<file path="src/rtl/ram_pixel_streamer_pkg.sv">
// Shared image geometry, pixel-beat flag layout and FSM encoding for the
// image RAM reader and the grayscale path.
package ram_pixel_streamer_pkg;

  localparam int DEF_IMG_W      = 512;
  localparam int DEF_IMG_H      = 512;
  localparam int DEF_ADDR_W     = 18;
  localparam int DEF_DATA_W     = 8;
  localparam int DEF_FIFO_DEPTH = 2;

  // Sideband flags travel above the pixel byte inside each buffered entry.
  localparam int FLAG_W  = 3;
  localparam int SOF_BIT = 0;
  localparam int EOL_BIT = 1;
  localparam int EOF_BIT = 2;

  typedef enum logic [1:0] {
    ST_IDLE  = 2'd0,
    ST_RUN   = 2'd1,
    ST_DRAIN = 2'd2,
    ST_DONE  = 2'd3
  } state_e;

endpackage

</file>
<file path="src/rtl/ram_pixel_streamer_pix_fifo.sv">
// Small synchronous FIFO; the output is the registered head entry, so a
// beat stays stable until it is popped.
module ram_pixel_streamer_pix_fifo #(
  parameter int WIDTH = 11,
  parameter int DEPTH = 2,
  parameter int OCC_W = $clog2(DEPTH + 1)
) (
  input  logic             clk,
  input  logic             rst_n,
  input  logic             push,
  input  logic [WIDTH-1:0] push_data,
  input  logic             pop,
  output logic [WIDTH-1:0] head,
  output logic [OCC_W-1:0] occ,
  output logic             full,
  output logic             empty
);

  localparam int PTR_W = (DEPTH > 1) ? $clog2(DEPTH) : 1;

  logic [WIDTH-1:0] mem [DEPTH];
  logic [PTR_W-1:0] wr_ptr;
  logic [PTR_W-1:0] rd_ptr;
  logic             do_push;
  logic             do_pop;

  function automatic logic [PTR_W-1:0] ptr_inc(input logic [PTR_W-1:0] p);
    return (p == PTR_W'(DEPTH - 1)) ? '0 : p + PTR_W'(1);
  endfunction

  assign full    = (occ == OCC_W'(DEPTH));
  assign empty   = (occ == '0);
  assign do_pop  = pop && !empty;
  // A push into a full buffer is accepted only when the head leaves this cycle.
  assign do_push = push && (!full || do_pop);
  assign head    = mem[rd_ptr];

  always_ff @(posedge clk or negedge rst_n) begin
    if (!rst_n) begin
      for (int i = 0; i < DEPTH; i++) mem[i] <= '0;
      wr_ptr <= '0;
      rd_ptr <= '0;
      occ    <= '0;
    end else begin
      if (do_push) begin
        mem[wr_ptr] <= push_data;
        wr_ptr      <= ptr_inc(wr_ptr);
      end
      if (do_pop) rd_ptr <= ptr_inc(rd_ptr);
      case ({do_push, do_pop})
        2'b10:   occ <= occ + OCC_W'(1);
        2'b01:   occ <= occ - OCC_W'(1);
        default: occ <= occ;
      endcase
    end
  end

endmodule

</file>
<file path="src/rtl/ram_pixel_streamer.sv">
// Raster-order reader of the image RAM: issues reads under a credit limit,
// buffers returning pixels with their frame flags and streams them valid/ready.
module ram_pixel_streamer
  import ram_pixel_streamer_pkg::*;
#(
  parameter int IMG_W      = DEF_IMG_W,
  parameter int IMG_H      = DEF_IMG_H,
  parameter int ADDR_W     = DEF_ADDR_W,
  parameter int DATA_W     = DEF_DATA_W,
  parameter int FIFO_DEPTH = DEF_FIFO_DEPTH
) (
  input  logic              clk,
  input  logic              rst_n,
  input  logic              start,
  output logic              busy,
  output logic              done,
  output logic              ram_ren,
  output logic [ADDR_W-1:0] ram_addr,
  input  logic [DATA_W-1:0] ram_odata,
  output logic              m_valid,
  input  logic              m_ready,
  output logic [DATA_W-1:0] m_data,
  output logic              m_sof,
  output logic              m_eol,
  output logic              m_eof,
  output logic [1:0]        dbg_state
);

  // Handshake: a beat transfers on a cycle where m_valid && m_ready; once
  // m_valid rises, m_data and the flags hold until that transfer happens.

  localparam int COL_W  = $clog2(IMG_W);
  localparam int ROW_W  = $clog2(IMG_H);
  localparam int OCC_W  = $clog2(FIFO_DEPTH + 1);
  localparam int ENTRY_W = DATA_W + FLAG_W;

  state_e state;
  state_e state_nxt;

  logic [COL_W-1:0]   col;
  logic [ROW_W-1:0]   row;
  logic               last_col;
  logic               last_pix;
  logic               issue;
  logic               pop;
  logic               infl;
  logic [FLAG_W-1:0]  infl_flags;
  logic [FLAG_W-1:0]  addr_flags;
  logic [OCC_W:0]     credit_used;

  logic [ENTRY_W-1:0] fifo_head;
  logic [OCC_W-1:0]   fifo_occ;
  logic               fifo_full;
  logic               fifo_empty;

  assign last_col = &col;
  assign last_pix = last_col && (&row);
  assign ram_addr = ADDR_W'({row, col});
  assign dbg_state = state;

  always_comb begin
    addr_flags          = '0;
    addr_flags[SOF_BIT] = (row == '0) && (col == '0);
    addr_flags[EOL_BIT] = last_col;
    addr_flags[EOF_BIT] = last_pix;
  end

  assign m_valid = !fifo_empty;
  assign pop     = m_valid && m_ready;
  assign m_data  = fifo_head[DATA_W-1:0];
  assign m_sof   = fifo_head[DATA_W + SOF_BIT];
  assign m_eol   = fifo_head[DATA_W + EOL_BIT];
  assign m_eof   = fifo_head[DATA_W + EOF_BIT];

  // Entries already held, plus the read landing now, minus the beat leaving now.
  assign credit_used = {1'b0, fifo_occ} + (OCC_W + 1)'(infl) - (OCC_W + 1)'(pop);

  always_ff @(posedge clk or negedge rst_n) begin
    if (!rst_n) state <= ST_IDLE;
    else        state <= state_nxt;
  end

  always_comb begin
    state_nxt = state;
    case (state)
      ST_IDLE:  if (start) state_nxt = ST_RUN;
      ST_RUN:   if (issue && last_pix) state_nxt = ST_DRAIN;
      ST_DRAIN: if (pop && m_eof) state_nxt = ST_DONE;
      ST_DONE:  state_nxt = ST_IDLE;
      default:  state_nxt = ST_IDLE;
    endcase
  end

  always_comb begin
    issue = 1'b0;
    busy  = 1'b0;
    done  = 1'b0;
    case (state)
      ST_RUN: begin
        busy  = 1'b1;
        issue = (credit_used < (OCC_W + 1)'(FIFO_DEPTH));
      end
      ST_DRAIN: busy = 1'b1;
      ST_DONE:  done = 1'b1;
      default: ;
    endcase
  end

  assign ram_ren = issue;

  // The address stays on the last pixel after the final issue; no wrap.
  always_ff @(posedge clk or negedge rst_n) begin
    if (!rst_n) begin
      row <= '0;
      col <= '0;
    end else if (state == ST_IDLE && start) begin
      row <= '0;
      col <= '0;
    end else if (issue && !last_pix) begin
      col <= col + COL_W'(1);
      if (last_col) row <= row + ROW_W'(1);
    end
  end

  always_ff @(posedge clk or negedge rst_n) begin
    if (!rst_n) begin
      infl       <= 1'b0;
      infl_flags <= '0;
    end else begin
      infl <= issue;
      if (issue) infl_flags <= addr_flags;
    end
  end

  ram_pixel_streamer_pix_fifo #(
    .WIDTH (ENTRY_W),
    .DEPTH (FIFO_DEPTH),
    .OCC_W (OCC_W)
  ) u_fifo (
    .clk       (clk),
    .rst_n     (rst_n),
    .push      (infl),
    .push_data ({infl_flags, ram_odata}),
    .pop       (pop),
    .head      (fifo_head),
    .occ       (fifo_occ),
    .full      (fifo_full),
    .empty     (fifo_empty)
  );

  no_overflow: assert property (@(posedge clk) disable iff (!rst_n)
    !(infl && fifo_full && !pop));

endmodule
</file>
<file path="config.mk">
export PLATFORM = asap7
export DESIGN_NAME = ram_pixel_streamer
export DESIGN_NICKNAME = d
export VERILOG_FILES = /design/src/rtl/ram_pixel_streamer_pkg.sv /design/src/rtl/ram_pixel_streamer_pix_fifo.sv /design/src/rtl/ram_pixel_streamer.sv
export SDC_FILE = /design/constraint.sdc
export NUM_CORES = 1
export LEC_CHECK = 0
export BUFFER_PORTS_ARGS = -buffer_cell BUFx2_ASAP7_75t_R
export CORE_MARGIN = 2
export CORE_UTILIZATION = 58
export CORNER = TC
export CTS_CLUSTER_SIZE = 12
export DETAILED_ROUTE_END_ITERATION = 16
export GPL_ROUTABILITY_DRIVEN = 0
export PLACE_DENSITY_LB_ADDON = 0.12
export REMOVE_ABC_BUFFERS = 1
export SKIP_CTS_REPAIR_TIMING = 1
export SLEW_MARGIN = 40
export SYNTH_ARGS = -nofsm -noshare
export SYNTH_HDL_FRONTEND = slang
export SYNTH_HIERARCHICAL = 1
export SYNTH_MINIMUM_KEEP_SIZE = 0
export SYNTH_SLANG_ARGS = --single-unit
</file>
<file path="constraint.sdc">
# times in ps, capacitances in fF
create_clock -name clk -period 380 [get_ports clk]
set_input_delay 0 -clock clk [delete_from_list [all_inputs] [get_ports clk]]
set_output_delay 0 -clock clk [all_outputs]
set_load 0.5 [all_outputs]
</file>
Yosys cells after proc, flatten, opt, wreduce, memory -nomap -nowiden:

Index checks and enable logic that the tools add are counted.

* reductions and logical operators: 26
* magnitude comparators: 4
* bitwise operators: 2
* eq/ne operators: 9
* mux-type cells: 21
* add/sub/neg operators: 8

Operator list (number)
* $mux 9: 5
* $mux 11: 4
* $bwmux 22: 1
* $add 9x1->9 const B: 2
* $logic_not 9->1: 2
* $reduce_and 9->1: 2
* $demux 11 s1: 1
* $logic_and 1x1->1: 10
* $eq 2x2->1 const B: 4
* $pmux 2 s4: 1
* $mux 2: 3
* $ne 2x2->1 const B: 3
* $reduce_bool 2->1: 3
* $mux 1: 5
* $eq 2x1->1 const B: 2
* $ge 2x2->1 const B: 2
* $logic_not 2->1: 2
* $not 1->2: 2
* $pmux 2 s2: 1
* $add 2x1->3: 1
* $logic_not 1->1: 3
* $lt 3x2->1 const B: 1
* $reduce_and 3->1: 1
* $sub 3x1->3: 1
* other kinds (7): 8

* word-level logic and storage cells: 80
* bits in registers: 50
* input bits: 12
* output and inout port bits: 35

Logic depth before layout (Yosys ltp):

Gate-level depths: netlist (run 1).

* depth after elaboration: 9
* depth in mapped cells: 8
* gate-level depth less buffers: 7

By module:

Netlist (run 1), hierarchy kept.

By module, submodules not included
* ram_pixel_streamer: cells an instance 160, times used 1, seq. area each 9.098 µm², area an instance 21.156 µm²
* ram_pixel_streamer_pix_fifo: cells an instance 137, times used 1, seq. area each 9.856 µm², area an instance 19.843 µm²

Worst setup path after synthesis (run 1):

Ideal clock, no wire load.

* path kind: register to register
* from: register col[4]
* to: register row[4]
* stages on the path, launching flop included: 8
* period minus slack after synthesis: 368.0 ps
* arrival time: 342.4 ps
* data required time: 354.4 ps
* setup time: 25.6 ps
* buffers on the path: 1
* path slack: 12.0 ps
* cell sequence: DFFASRHQNx1 OR5x1 OR5x1 AO21x1 OR3x1 BUFx6f OR5x1 OAI21x1

* cells in the longest elaborated chain, start to end: 6
* elaborated cells between the ends (all ways): 7
* those cells by class: 7 x reduce/logical

RTL lines
* start: declaration: RTL line ram_pixel_streamer.sv:40 `logic [COL_W-1:0] col;`
* start signal: assignment: RTL line ram_pixel_streamer.sv:120 `col <= col + COL_W'(1);`
* $reduce_and 9->1 *: RTL line ram_pixel_streamer.sv:56 `assign last_col = &col;`
* $logic_and 1x1->1: RTL line ram_pixel_streamer.sv:57 `assign last_pix = last_col && (&row);`
* $logic_not 1->1: RTL line ram_pixel_streamer.sv:119 `end else if (issue && !last_pix) begin`
* $logic_and 1x1->1: RTL line ram_pixel_streamer.sv:119
* $reduce_bool 2->1 (no line)
* $reduce_and 2->1 (no line) *
* end signal: assignment: RTL line ram_pixel_streamer.sv:121 `if (last_col) row <= row + ROW_W'(1);`
* end: declaration: RTL line ram_pixel_streamer.sv:41 `logic [ROW_W-1:0] row;`

Mark *: on every way between the ends. The rest lies on a longest branch, timed or not.
A chain may end at the register's enable or synchronous reset.

Worst setup path in the final report (run 1):

* from: register col[2]
* to: register row[4]

Same word-level chain as after synthesis.

==> PnR_summary.wiki, run 1 <==
{| class="wikitable"
! Metric !! Value
|-
| Total gr overflow || 0
|-
| Number of standard cells after synthesis || approximately 300
|-
| Largest fanout of any net on the critical path || 6
|-
| VDD IR max || 4.00 mV
|-
| TritonCTS clock tree || built
|-
| Final Power || a little under 0.0008 W
|-
| RSZ-0062 raised after global routing || no
|-
| Number of I/O pins || 47
|-
| Crit path launch || col[2]$_DFFE_PN0P_
|-
| Initial core utilization || 60.7%
|-
| Cts bufs inserted || 5
|-
| Clock transition at the registers of the reported paths || 44 ps
|-
| Startpoint of the worst register-to-register path || col[2]$_DFFE_PN0P_
|-
| Maximum clock frequency || between 2000 and 3000 MHz
|-
| Crit path time final || 362 ps
|-
| Detailed-placement wirelength estimate || 594 µm
|-
| Vias in the first global route || 2767
|-
| Transition time of the tightest slew-check pin || 217 ps
|-
| Routed WL per cell || 1.66 µm
|-
| Type of origin of the critical path || flip-flop
|-
| Library cell used as clock root buffer || BUFx2
|-
| M3 track demand over resource in global routing || ~14%
|-
| Final hold vios || 0
|-
| WP data arrival || between 300 and 400 ps
|-
| Critical register-to-register path endpoint || row[4]$_DFFE_PN0P_
|-
| Sum of negative setup slack || 0 ps
|-
| Number of port buffers || 46
|-
| Static leakage || between 30 and 40 nW
|-
| Area overhead of the layout relative to synthesis || 23.7%
|-
| Die boundary width || about 12 µm
|-
| Vertical extent of the die || 12.4 µm
|-
| Fraction of M2 tracks used by global routing || 12.2%
|-
| # Max-Cap Violations || 0
|-
| Worst setup path end || row[4]$_DFFE_PN0P_
|-
| Final-stage net count || roughly 440
|-
| DR iter-0 viols || 60
|-
| Result of the run || finished clean
|-
| Final number of setup-violating endpoints || 0
|-
| H-tree levels || 2
|-
| Combinational Power Share || 57.9%
|-
| Cell internal pwr || 0.000479 W
|-
| Clock share of power || 8.7%
|-
| Pin count of the biggest net entering global routing || 51
|-
| Fill cell instance count of the final layout || 370
|-
| Core ar. || 67.4 µm²
|-
| Switching pwr || 0.000297 W
|-
| Overall fraction of global-route tracks in use || 6.25%
|-
| Peak-usage layer in the global routing report || M3
|-
| Die Area || around 150 µm²
|-
| R2r setup slk || around 18 ps
|-
| Buffer levels on the longest clock path || 2
|-
| Routed vias || 3104
|-
| Worst slew slack as a fraction of its limit || 32.2%
|-
| Mapped cell area || 40.9 µm²
|-
| Share of the clock period used by the worst path || 95.2%
|-
| Fraction of power spent switching nets || roughly two fifths
|-
| Kind of path behind the tightest hold check || in2reg
|-
| Final antenna-violating net count || 0
|-
| Final standard cell count with taps included and fillers excluded || 485
|-
| # rows || 30
|-
| Crit path capture type || flip-flop
|-
| DP Cell Count || 449
|-
| Worst R2R Path Depth || 6
|-
| Synthesis Warnings || 33
|-
| CP required || between 400 and 500 ps
|-
| Share of total power in sequential cells || 33.4%
|-
| First-pass DRT Iterations || 2
|-
| Via density || 6.40
|-
| M4 track demand over resource || 1.94%
|-
| Total power divided by cell area || around 15000 mW/mm²
|-
| Worst clock skew || 5.62 ps
|-
| Number of remaining DRC errors || 0
|-
| Global-route wire length before repair || 1270 µm
|-
| Antenna diodes || 0
|-
| Fraction of final layout cells sized beyond drive strength 1 || 37.9%
|-
| Worst skew pair latency || ~57 ps
|-
| Type of the setup path with the least slack || reg2reg
|-
| WL final || 805 µm
|-
| Final Slew Violations || 0
|-
| Clock sink total || 50
|-
| Mapped Avg Cell Area || approximately 0.14 µm²
|}
## metal layers
metal	routed length, µm	up-vias	part of all wire (%)
M5	28	0	3.5
M7	0	-	0
M2	267	1722	33
M1	-	1188	-
M3	442	161	55
M6	0	0	0
M4	67	33	8.3
## area by class of cell
cell class,count,area (µm²),area share [%]
clock buffer,7,0.510,1.01
clock inverter,1,0.0729,0.144
inverter,46,2.07,4.09
multi-input combinational,184,18.5,36.6
sequential,50,19.0,37.5
tap,60,1.75,3.46
tie,50,2.19,4.32
timing repair buffer,87,6.55,12.9
## cells in the final DEF (no fill, tap or decap), drive strengths merged
cell type,count
BUF,94
DFFASRHQN,50
TIEHI,50
INV,47
NAND2,29
OA21,27
AO21,26
AND3,20
OR3,15
OAI21,11
OR2,9
NOR2,7
AND2,7
AND4,6
OR5,4
OR4,3
OA211,3
NOR3,3
XNOR2,3
XOR2,2
AOI211,2
AND5,2
AOI22,1
AOI21,1
AO22,1
AO31,1
OA22,1
## state kept, by name, indices dropped and copies added, names as in the netlist
signal,flops
infl,1
infl_flags,3
u_fifo/occ,2
u_fifo/rd_ptr,1
u_fifo/wr_ptr,1
col,9
dbg_state,2
row,9
u_fifo/mem,22
## worst min-delay path by stage
stage                 startpoint                    endpoint  slack, ps  cells past startpoint
floorplan                  rst_n          col[0]$_DFFE_PN0P_        -21                      0
global placement    ram_odata[6]  u_fifo/mem[17]$_DFFE_PN0P_         28                      2
detailed placement  ram_odata[1]  u_fifo/mem[12]$_DFFE_PN0P_         29                      2
CTS                 ram_odata[1]  u_fifo/mem[12]$_DFFE_PN0P_        -44                      2
global route             m_ready    dbg_state[0]$_DFFE_PN0P_        0.9                      4
finish                   m_ready    dbg_state[0]$_DFFE_PN0P_          2                      4
## metrics by stage
step | cell area, µm² | utilization (%) | worst slack [ps] | hold slack [ps]
after floorplan | 41.7 | - | 5.26 | -21.2
after global placement | 48.0 | 71.2 | 30.4 | 28.4
after detailed placement | 48.0 | 71.2 | 24.1 | 28.6
after CTS | 48.6 | 72.1 | 21.6 | -43.6
after global routing | 50.6 | 75.1 | 10.3 | 0.864
final | 50.6 | 75.1 | 18.1 | 1.95
## power groups by stage
stage	Combinational, W	Clock (W)	Sequential (W)
2_1_floorplan	0.000299	0	0.000284
3_3_place_gp	0.000425	0	0.000263
3_5_place_dp	0.000429	0	0.000265
4_1_cts	0.000430	0.0000682	0.000259
5_1_grt	0.000474	0.0000717	0.000262
6_report	0.000449	0.0000677	0.000259
## critical path, stage by stage (launching register included)
cell and delay (ps):
DFFASRHQNx1 78, OR5x1 55, OR5x1 63, AO21x1 30, OR3x1 47, OR5x1 57, OAI21x1 11
No activity file was read; power rests on OpenSTA's default activity.
==> run 2, diff against run 1 <==
--- a/config.mk
+++ b/config.mk
@@ -6,8 +6,9 @@
 export NUM_CORES = 1
 export LEC_CHECK = 0
 export BUFFER_PORTS_ARGS = -buffer_cell BUFx2_ASAP7_75t_R
+export CORE_ASPECT_RATIO = 0.75
 export CORE_MARGIN = 2
-export CORE_UTILIZATION = 58
+export CORE_UTILIZATION = 57
 export CORNER = TC
 export CTS_CLUSTER_SIZE = 12
 export DETAILED_ROUTE_END_ITERATION = 16
@@ -18,6 +19,5 @@
 export SLEW_MARGIN = 40
 export SYNTH_ARGS = -nofsm -noshare
 export SYNTH_HDL_FRONTEND = slang
-export SYNTH_HIERARCHICAL = 1
-export SYNTH_MINIMUM_KEEP_SIZE = 0
 export SYNTH_SLANG_ARGS = --single-unit
+export TNS_END_PERCENT = 30
==> PnR_summary.wiki, run 2 <==
{| class="wikitable"
! Metric !! Value
|-
| Detailed-placement wirelength estimate || 589 µm
|-
| Type of origin of the critical path || flip-flop
|-
| Type of the setup path with the least slack || reg2reg
|-
| Number of I/O pins || 47
|-
| DR iter-0 viols || 108
|-
| First-pass DRT Iterations || 4
|-
| Die boundary width || 13.6 µm
|-
| CP required || 421 ps
|-
| Via density || ~6.3
|-
| Global-route wire length before repair || 1210 µm
|-
| Commonest non-fill, non-tap cell in the layout || BUFx2
|-
| Vias in the first global route || roughly 2400
|-
| Number of storage elements in the synthesis netlist || 50
|-
| Final standard cell count with taps included and fillers excluded || 462
|-
| WP data arrival || between 300 and 400 ps
|-
| Max FFs per register || 22
|-
| Area fraction of the dominant cell type after synthesis || 47.6%
|-
| Worst slew slack as a fraction of its limit || 29.5%
|-
| Combinational Power Share || 52.9%
|-
| Biggest register || u_fifo.mem
|-
| WL final || 802 µm
|-
| Core ar. || between 60 and 70 µm²
|-
| Maximum clock frequency || 3210 MHz
|-
| M2 Wirelength || 311 µm
|-
| Crit path capture type || flip-flop
|-
| Transition time of the tightest slew-check pin || 226 ps
|-
| Routed wire length on M4 || just over 90 µm
|-
| Total power divided by cell area || 15200 mW/mm²
|-
| Switching pwr || 0.000284 W
|-
| Most used DFF post-synth || DFFASRHQNx1
|-
| Die Area || 153 µm²
|-
| RSZ-0062 raised after global routing || no
|-
| Clock sink total || 50
|-
| Synthesis Warnings || 1
|-
| Synth top cells by count || DFFASRHQNx1 (50), NAND2x1 (41), INVx1 (40)
|-
| Worst clock skew || 6.67 ps
|-
| Main area contributors after synthesis || DFFASRHQNx1 (48%), OA21x2 (9.5%), NAND2x1 (9.0%), INVx1 (4.4%), AO21x1 (3.5%)
|-
| # rows || 26
|-
| Share of the clock period used by the worst path || 82.0%
|-
| Total gr overflow || 0
|-
| Area overhead of the layout relative to synthesis || 23.1%
|-
| Final antenna-violating net count || 0
|-
| TritonCTS clock tree || built
|-
| Library cell used as clock root buffer || BUFx2
|-
| DP Cell Count || 417
|-
| Number of port buffers || 46
|-
| Sequential cell area || 19.0 µm²
|-
| Antenna diodes || 0
|-
| Most instantiated library cell after synthesis || DFFASRHQNx1
|-
| Kind of path behind the tightest hold check || in2async
|-
| Area occupied by multi-input gates || 17.8 µm²
|-
| Static leakage || about 33 nW
|-
| # Max-Cap Violations || 0
|-
| Clock share of power || 8.6%
|-
| Final Slew Violations || 0
|-
| Number of remaining DRC errors || 0
|-
| Number of buffers and inverters on the critical path || 0
|-
| Largest delay contributor family on the critical path || simple AND/OR/NAND/NOR gates
|-
| Crit path time final || 312 ps
|-
| Cell with the largest stage delay on the worst path || DFFASRHQNx1
|-
| Leading cell types in the layout, fill and taps excluded || BUFx2 (90), DFFASRHQNx1 (50), TIEHIx1 (50), NAND2x1 (41), INVx1 (40)
|-
| H-tree levels || 2
|-
| Result of the run || finished clean
|-
| Sequential-to-total area share from yosys stat || between 40% and 50%
|-
| Total M3 wirelength after detailed routing || around 370 µm
|-
| VDD IR max || 4.46 mV
|-
| Final hold vios || 0
|-
| Count of distinct cell types in the synthesized netlist || 31
|-
| Cts bufs inserted || 5
|-
| Slowest stage delay, CP || 82 ps
|-
| Series of cell instances along the critical path || OR4x2 > OR3x1 > OA211x2 > NAND2x2 > AND3x2
|-
| Fraction of final layout cells sized beyond drive strength 1 || 39.3%
|-
| Cell internal pwr || around 0.00046 W
|-
| Worst skew pair latency || 57 ps
|-
| Fraction of power spent switching nets || a little under two fifths
|-
| Fill cell instance count of the final layout || 378
|-
| Initial core utilization || 59.3%
|-
| Regs by FF count || u_fifo.mem x22, col x9, row x9
|-
| Vertical extent of the die || 11.2 µm
|-
| Mapped cell area || between 30 and 40 µm²
|-
| Pin count of the biggest net entering global routing || 51
|-
| Overall fraction of global-route tracks in use || 6.07%
|-
| Mapped Avg Cell Area || 0.141 µm²
|-
| Fraction of registers with async set/reset || 100%
|-
| Share of total power in sequential cells || 38.5%
|-
| Sum of negative setup slack || 0 ps
|-
| Cell type contributing the most total cell area after synthesis || DFFASRHQNx1
|-
| Routed vias || 2932
|-
| Number of standard cells after synthesis || 283
|-
| Clock transition at the registers of the reported paths || 43 ps
|-
| Routed WL per cell || 1.74 µm
|-
| Final number of setup-violating endpoints || 0
|-
| Final-stage net count || between 400 and 500
|-
| Buffer levels on the longest clock path || 2
|-
| Largest fanout of any net on the critical path || 13
|}
run 2: power groups by stage:
stage	Sequential, W	Combinational [W]	Clock, W
CTS	0.000286	0.000372	0.0000642
floorplan	0.000293	0.000278	0
global placement	0.000291	0.000367	0
global route	0.000291	0.000417	0.0000685
finish	0.000287	0.000394	0.0000639
detailed placement	0.000292	0.000371	0
run 2: worst min-delay path, cell delays in order:
cell	delay, ps
BUFx2	13
BUFx3	14
BUFx2	85
run 2: logic make-up (layout without fill, tap and decap cells):
group | count (synthesis) | after routing | share of synthesized area [%]
DFF | 50 | 50 | 47.6
and+or+nand+nor | 98 | 98 | 23.0
xor gates and xnor gates | 6 | 6 | 2.45
buffers and inverters | 55 | 133 | 7.58
other | 1 | 50 | 0.110
AOI/OAI and AO/OA | 73 | 73 | 19.2
run 2: worst paths after layout:
check / startpoint / end / slack [ps] / depth (start not counted)
worst max-delay path: col[1]$_DFFE_PN0P_ / col[6]$_DFFE_PN0P_ / 68 / 5
worst min-delay path: rst_n / col[5]$_DFFE_PN0P_ / 7 / 3
worst max register to register: col[1]$_DFFE_PN0P_ / col[6]$_DFFE_PN0P_ / 68 / 5
worst min register to register: infl_flags[1]$_DFFE_PN0P_ / infl_flags[1]$_DFFE_PN0P_ / 55 / 1
max in group asynchronous: rst_n / u_fifo.mem[6]$_DFFE_PN0P_ / 319 / 3
min in group clk: m_ready / u_fifo.occ[0]$_DFFE_PN0P_ / 11 / 5
run 2: area by class of cell:
cell class	instances	area share (%)
inverters	41	3.69
flip-flops and latches	50	38.7
multi-input cells	177	36.3
tie cells	50	4.46
clock buffers	7	1.04
well taps	52	3.10
repair buffers	85	12.7
run 2: routing by layer:
layer  vias to the layer above  global-route usage (%)  part of all wire (%)
M5                           0                    1.65                   3.7
M7                           -                       0                     0
M3                         200                    10.8                    46
M6                           0                       0                     0
M2                        1565                    14.8                    39
M1                        1130                       -                     -
M4                          37                    2.57                    11
run 2: through the flow:
| step | util [%] | setup slack, ps | hold WS (ps) | cell area, µm² | power, W |
|---|---|---|---|---|---|
| floorplan | - | 88.9 | -21.2 | 40.7 | 0.000571 |
| global route | 73.0 | 62.9 | 7.40 | 49.0 | 0.000776 |
| detailed placement | 68.1 | 76.2 | 28.8 | 45.7 | 0.000663 |
| CTS | 68.9 | 70.3 | -40.7 | 46.2 | 0.000723 |
| finish | 73.0 | 68.5 | 7.11 | 49.0 | 0.000746 |
| global placement | 68.1 | 81.1 | 28.6 | 45.7 | 0.000658 |
==> run 3, diff against run 2 <==
--- a/config.mk
+++ b/config.mk
@@ -5,10 +5,11 @@
 export SDC_FILE = /design/constraint.sdc
 export NUM_CORES = 1
 export LEC_CHECK = 0
+export ABC_AREA = 1
 export BUFFER_PORTS_ARGS = -buffer_cell BUFx2_ASAP7_75t_R
 export CORE_ASPECT_RATIO = 0.75
 export CORE_MARGIN = 2
-export CORE_UTILIZATION = 57
+export CORE_UTILIZATION = 52
 export CORNER = TC
 export CTS_CLUSTER_SIZE = 12
 export DETAILED_ROUTE_END_ITERATION = 16
==> constraint.sdc (replaced) <==
# times in ps, capacitances in fF
create_clock -name clk -period 280 [get_ports clk]
set_input_delay 0 -clock clk [delete_from_list [all_inputs] [get_ports clk]]
set_output_delay 0 -clock clk [all_outputs]
set_load 0.5 [all_outputs]
==> PnR_summary.wiki, run 3 <==
{| class="wikitable"
! Metric !! Value
|-
| Result of the run || finished clean
|-
| Biggest register || u_fifo.mem
|-
| Crit path time final || roughly 270 ps
|-
| Number of I/O pins || 47
|-
| Kind of path behind the tightest hold check || in2reg
|-
| DR iter-0 viols || 94
|-
| Type of the setup path with the least slack || reg2reg
|-
| Setup ws final || 12.3 ps
|-
| Pin count of the biggest net entering global routing || 51
|-
| Final number of setup-violating endpoints || 0
|-
| Final-stage net count || 460
|-
| Final antenna-violating net count || 0
|-
| Antenna diodes || 0
|-
| Fraction of registers with async set/reset || 100%
|-
| Buffer levels on the longest clock path || 2
|-
| Clock transition at the registers of the reported paths || 47 ps
|-
| Number of remaining DRC errors || 0
|-
| VDD IR max || about 7.6 mV
|-
| Mapped Avg Cell Area || approximately 0.15 µm²
|-
| RSZ-0062 raised after global routing || no
|-
| Clock sink total || 50
|-
| Critical register-to-register path endpoint || row[0]$_DFFE_PN0P_
|-
| Sequential-to-total area share from yosys stat || between 40 and 50%
|-
| Mapped cell area || 42.5 µm²
|-
| Leading cell types in the layout, fill and taps excluded || BUFx2 (88), DFFASRHQNx1 (50), TIEHIx1 (50), NOR2x1 (47), INVx1 (33)
|-
| Regs by FF count || u_fifo.mem x22, col x9, row x9
|-
| Final Slew Violations || 0
|-
| Cell type contributing the most total cell area after synthesis || DFFASRHQNx1
|-
| Largest fanout of any net on the critical path || 9
|-
| Routed WL per cell || 1.60 µm
|-
| Library cell used as clock root buffer || BUFx2
|-
| Area overhead of the layout relative to synthesis || 28.4%
|-
| Die Area || 171 µm²
|-
| Cts bufs inserted || 5
|-
| Worst clock skew || 6.24 ps
|-
| Crit path launch || row[1]$_DFFE_PN0P_
|-
| Count of distinct cell types in the synthesized netlist || 25
|-
| Static leakage || slightly below 40 nW
|-
| Number of port buffers || 46
|-
| DP Cell Count || approximately 460
|-
| Worst slew slack as a fraction of its limit || 28.2%
|-
| Via density || 5.99
|-
| Overall fraction of global-route tracks in use || 5.72%
|-
| Synth top cells by count || DFFASRHQNx1 (50), NOR2x1 (47), INVx1 (34)
|-
| WP data arrival || 309 ps
|-
| Max FFs per register || 22
|-
| Sequential cell area || 19.0 µm²
|-
| Fraction of final layout cells sized beyond drive strength 1 || 36.5%
|-
| Routed vias || 3027
|-
| Number of standard cells after synthesis || 292
|-
| Final hold vios || 0
|-
| R2r setup slk || 12 ps
|-
| Most used DFF post-synth || DFFASRHQNx1
|-
| Startpoint of the worst register-to-register path || row[1]$_DFFE_PN0P_
|-
| Util after Layout || 69.5%
|-
| CP required || 322 ps
|-
| Area fraction of the dominant cell type after synthesis || 44.6%
|-
| Global-route wire length before repair || about 1300 µm
|-
| Total gr overflow || 0
|-
| Vertical extent of the die || 11.8 µm
|-
| TritonCTS clock tree || built
|-
| Transition time of the tightest slew-check pin || roughly 230 ps
|-
| Maximum clock frequency || 3740 MHz
|-
| Worst R2R Path Depth || 7
|-
| Share of the clock period used by the worst path || 95.6%
|-
| Most instantiated library cell after synthesis || DFFASRHQNx1
|-
| # rows || 28
|-
| Worst hold slack across all endpoints || 4.37 ps
|-
| M2 Wirelength || 344 µm
|-
| Place WS || 10.9 ps
|-
| Routed wire length on M4 || between 70 and 80 µm
|-
| # Max-Cap Violations || 0
|-
| Core ar. || 78.4 µm²
|-
| Total power divided by cell area || 18800 mW/mm²
|-
| Synthesis Warnings || 1
|-
| Worst setup path end || row[0]$_DFFE_PN0P_
|-
| Vias in the first global route || 2677
|-
| Number of storage elements in the synthesis netlist || 50
|-
| Crit path capture type || flip-flop
|-
| Total M3 wirelength after detailed routing || 360 µm
|-
| Initial core utilization || 54.2%
|-
| Final Power || 0.00103 W
|-
| Commonest non-fill, non-tap cell in the layout || BUFx2
|-
| First-pass DRT Iterations || 4
|-
| Final standard cell count with taps included and fillers excluded || approximately 510
|-
| H-tree levels || 2
|-
| Main area contributors after synthesis || DFFASRHQNx1 (45%), NOR2x1 (9.7%), AO21x1 (6.0%), AOI21x1 (5.8%), OAI21x1 (4.9%)
|-
| Worst skew pair latency || ~58 ps
|-
| Detailed-placement wirelength estimate || 611 µm
|-
| Type of origin of the critical path || flip-flop
|-
| WL final || 806 µm
|-
| Die boundary width || about 14 µm
|-
| Area occupied by multi-input gates || 21.0 µm²
|-
| Fill cell instance count of the final layout || 412
|}
run 3: changes by cell type in the layout (fill, tap and decap cells not counted), moves of 9 or more:
cell | before | now
BUFx3 | 2 | 28
AO21x1 | 16 | 29
AOI21x1 | 6 | 21
OA21x2 | 37 | 1
AND2x2 | 6 | 17
NOR2x1 | 8 | 47
OAI21x1 | 6 | 18
NAND3x1 | 0 | 9
OR3x1 | 11 | 1
NAND2x1 | 41 | 13
XOR2x2 | 1 | 11
run 3: final cells by class:
cell class / instances / area share [%]
Multi-Input combinational cell: 195 / 38.5
Clock inverter: 2 / 0.294
Timing Repair Buffer: 111 / 15.7
Sequential cell: 50 / 34.8
Tap cell: 56 / 3.00
Tie cell: 50 / 4.01
Inverter: 35 / 2.86
Clock buffer: 6 / 0.802
run 3: logic make-up (layout without fill, tap and decap cells):
family / count (synthesis) / in the layout / synth area share [%]
XOR/XNOR: 12 / 12 / 4.57
AND/OR/NAND/NOR: 113 / 113 / 27.6
buffers and inverters: 46 / 154 / 5.91
other: 1 / 50 / 0.103
AO/OA/AOI/OAI: 70 / 70 / 17.2
flip-flops: 50 / 50 / 44.6
run 3: worst min path at each step:
stage / from / endpoint / slack [ps] / cells after the start
floorplan: rst_n / col[0]$_DFFE_PN0P_ / -21 / 0
global placement: ram_odata[2] / u_fifo.mem[2]$_DFFE_PN0P_ / 26 / 2
global route: ram_odata[6] / u_fifo.mem[17]$_DFFE_PN0P_ / 4 / 5
detailed placement: ram_odata[7] / u_fifo.mem[7]$_DFFE_PN0P_ / 26 / 2
CTS: ram_odata[7] / u_fifo.mem[7]$_DFFE_PN0P_ / -47 / 2
finish: m_ready / u_fifo.occ[1]$_DFFE_PN0P_ / 4 / 5
run 3: stage by stage:
step | setup TNS [ps] | cell area [µm²]
2_1_floorplan | -320 | 43.6
3_3_place_gp | 0 | 50.9
3_5_place_dp | 0 | 50.9
4_1_cts | 0 | 51.5
5_1_grt | 0 | 54.5
6_report | 0 | 54.5
run 3: power by group:
group          internal, W  switching, W  total [W]
Sequential        0.000277     0.0000582   0.000335
Clock            0.0000252     0.0000683  0.0000934
Combinational     0.000299      0.000297   0.000597
Total             0.000601      0.000424    0.00103
run 3: worst max-delay path, cell delays in order (launching register included):
cell         delay, ps
DFFASRHQNx1         80
NOR2x2              26
NAND3x1             19
NOR2x1              19
BUFx3               26
NOR3x2              32
XOR2x1              34
NOR2x1              12
run 3: routing by layer:
layer  global-route usage, %  vias up  share of wire (%)
M1                         -     1185                  -
M2                      14.4     1661                 43
M3                      10.2      154                 45
M4                      2.26       27                9.8
M5                      1.04        0                2.7
M6                         0        0                  0
M7                         0        -                  0
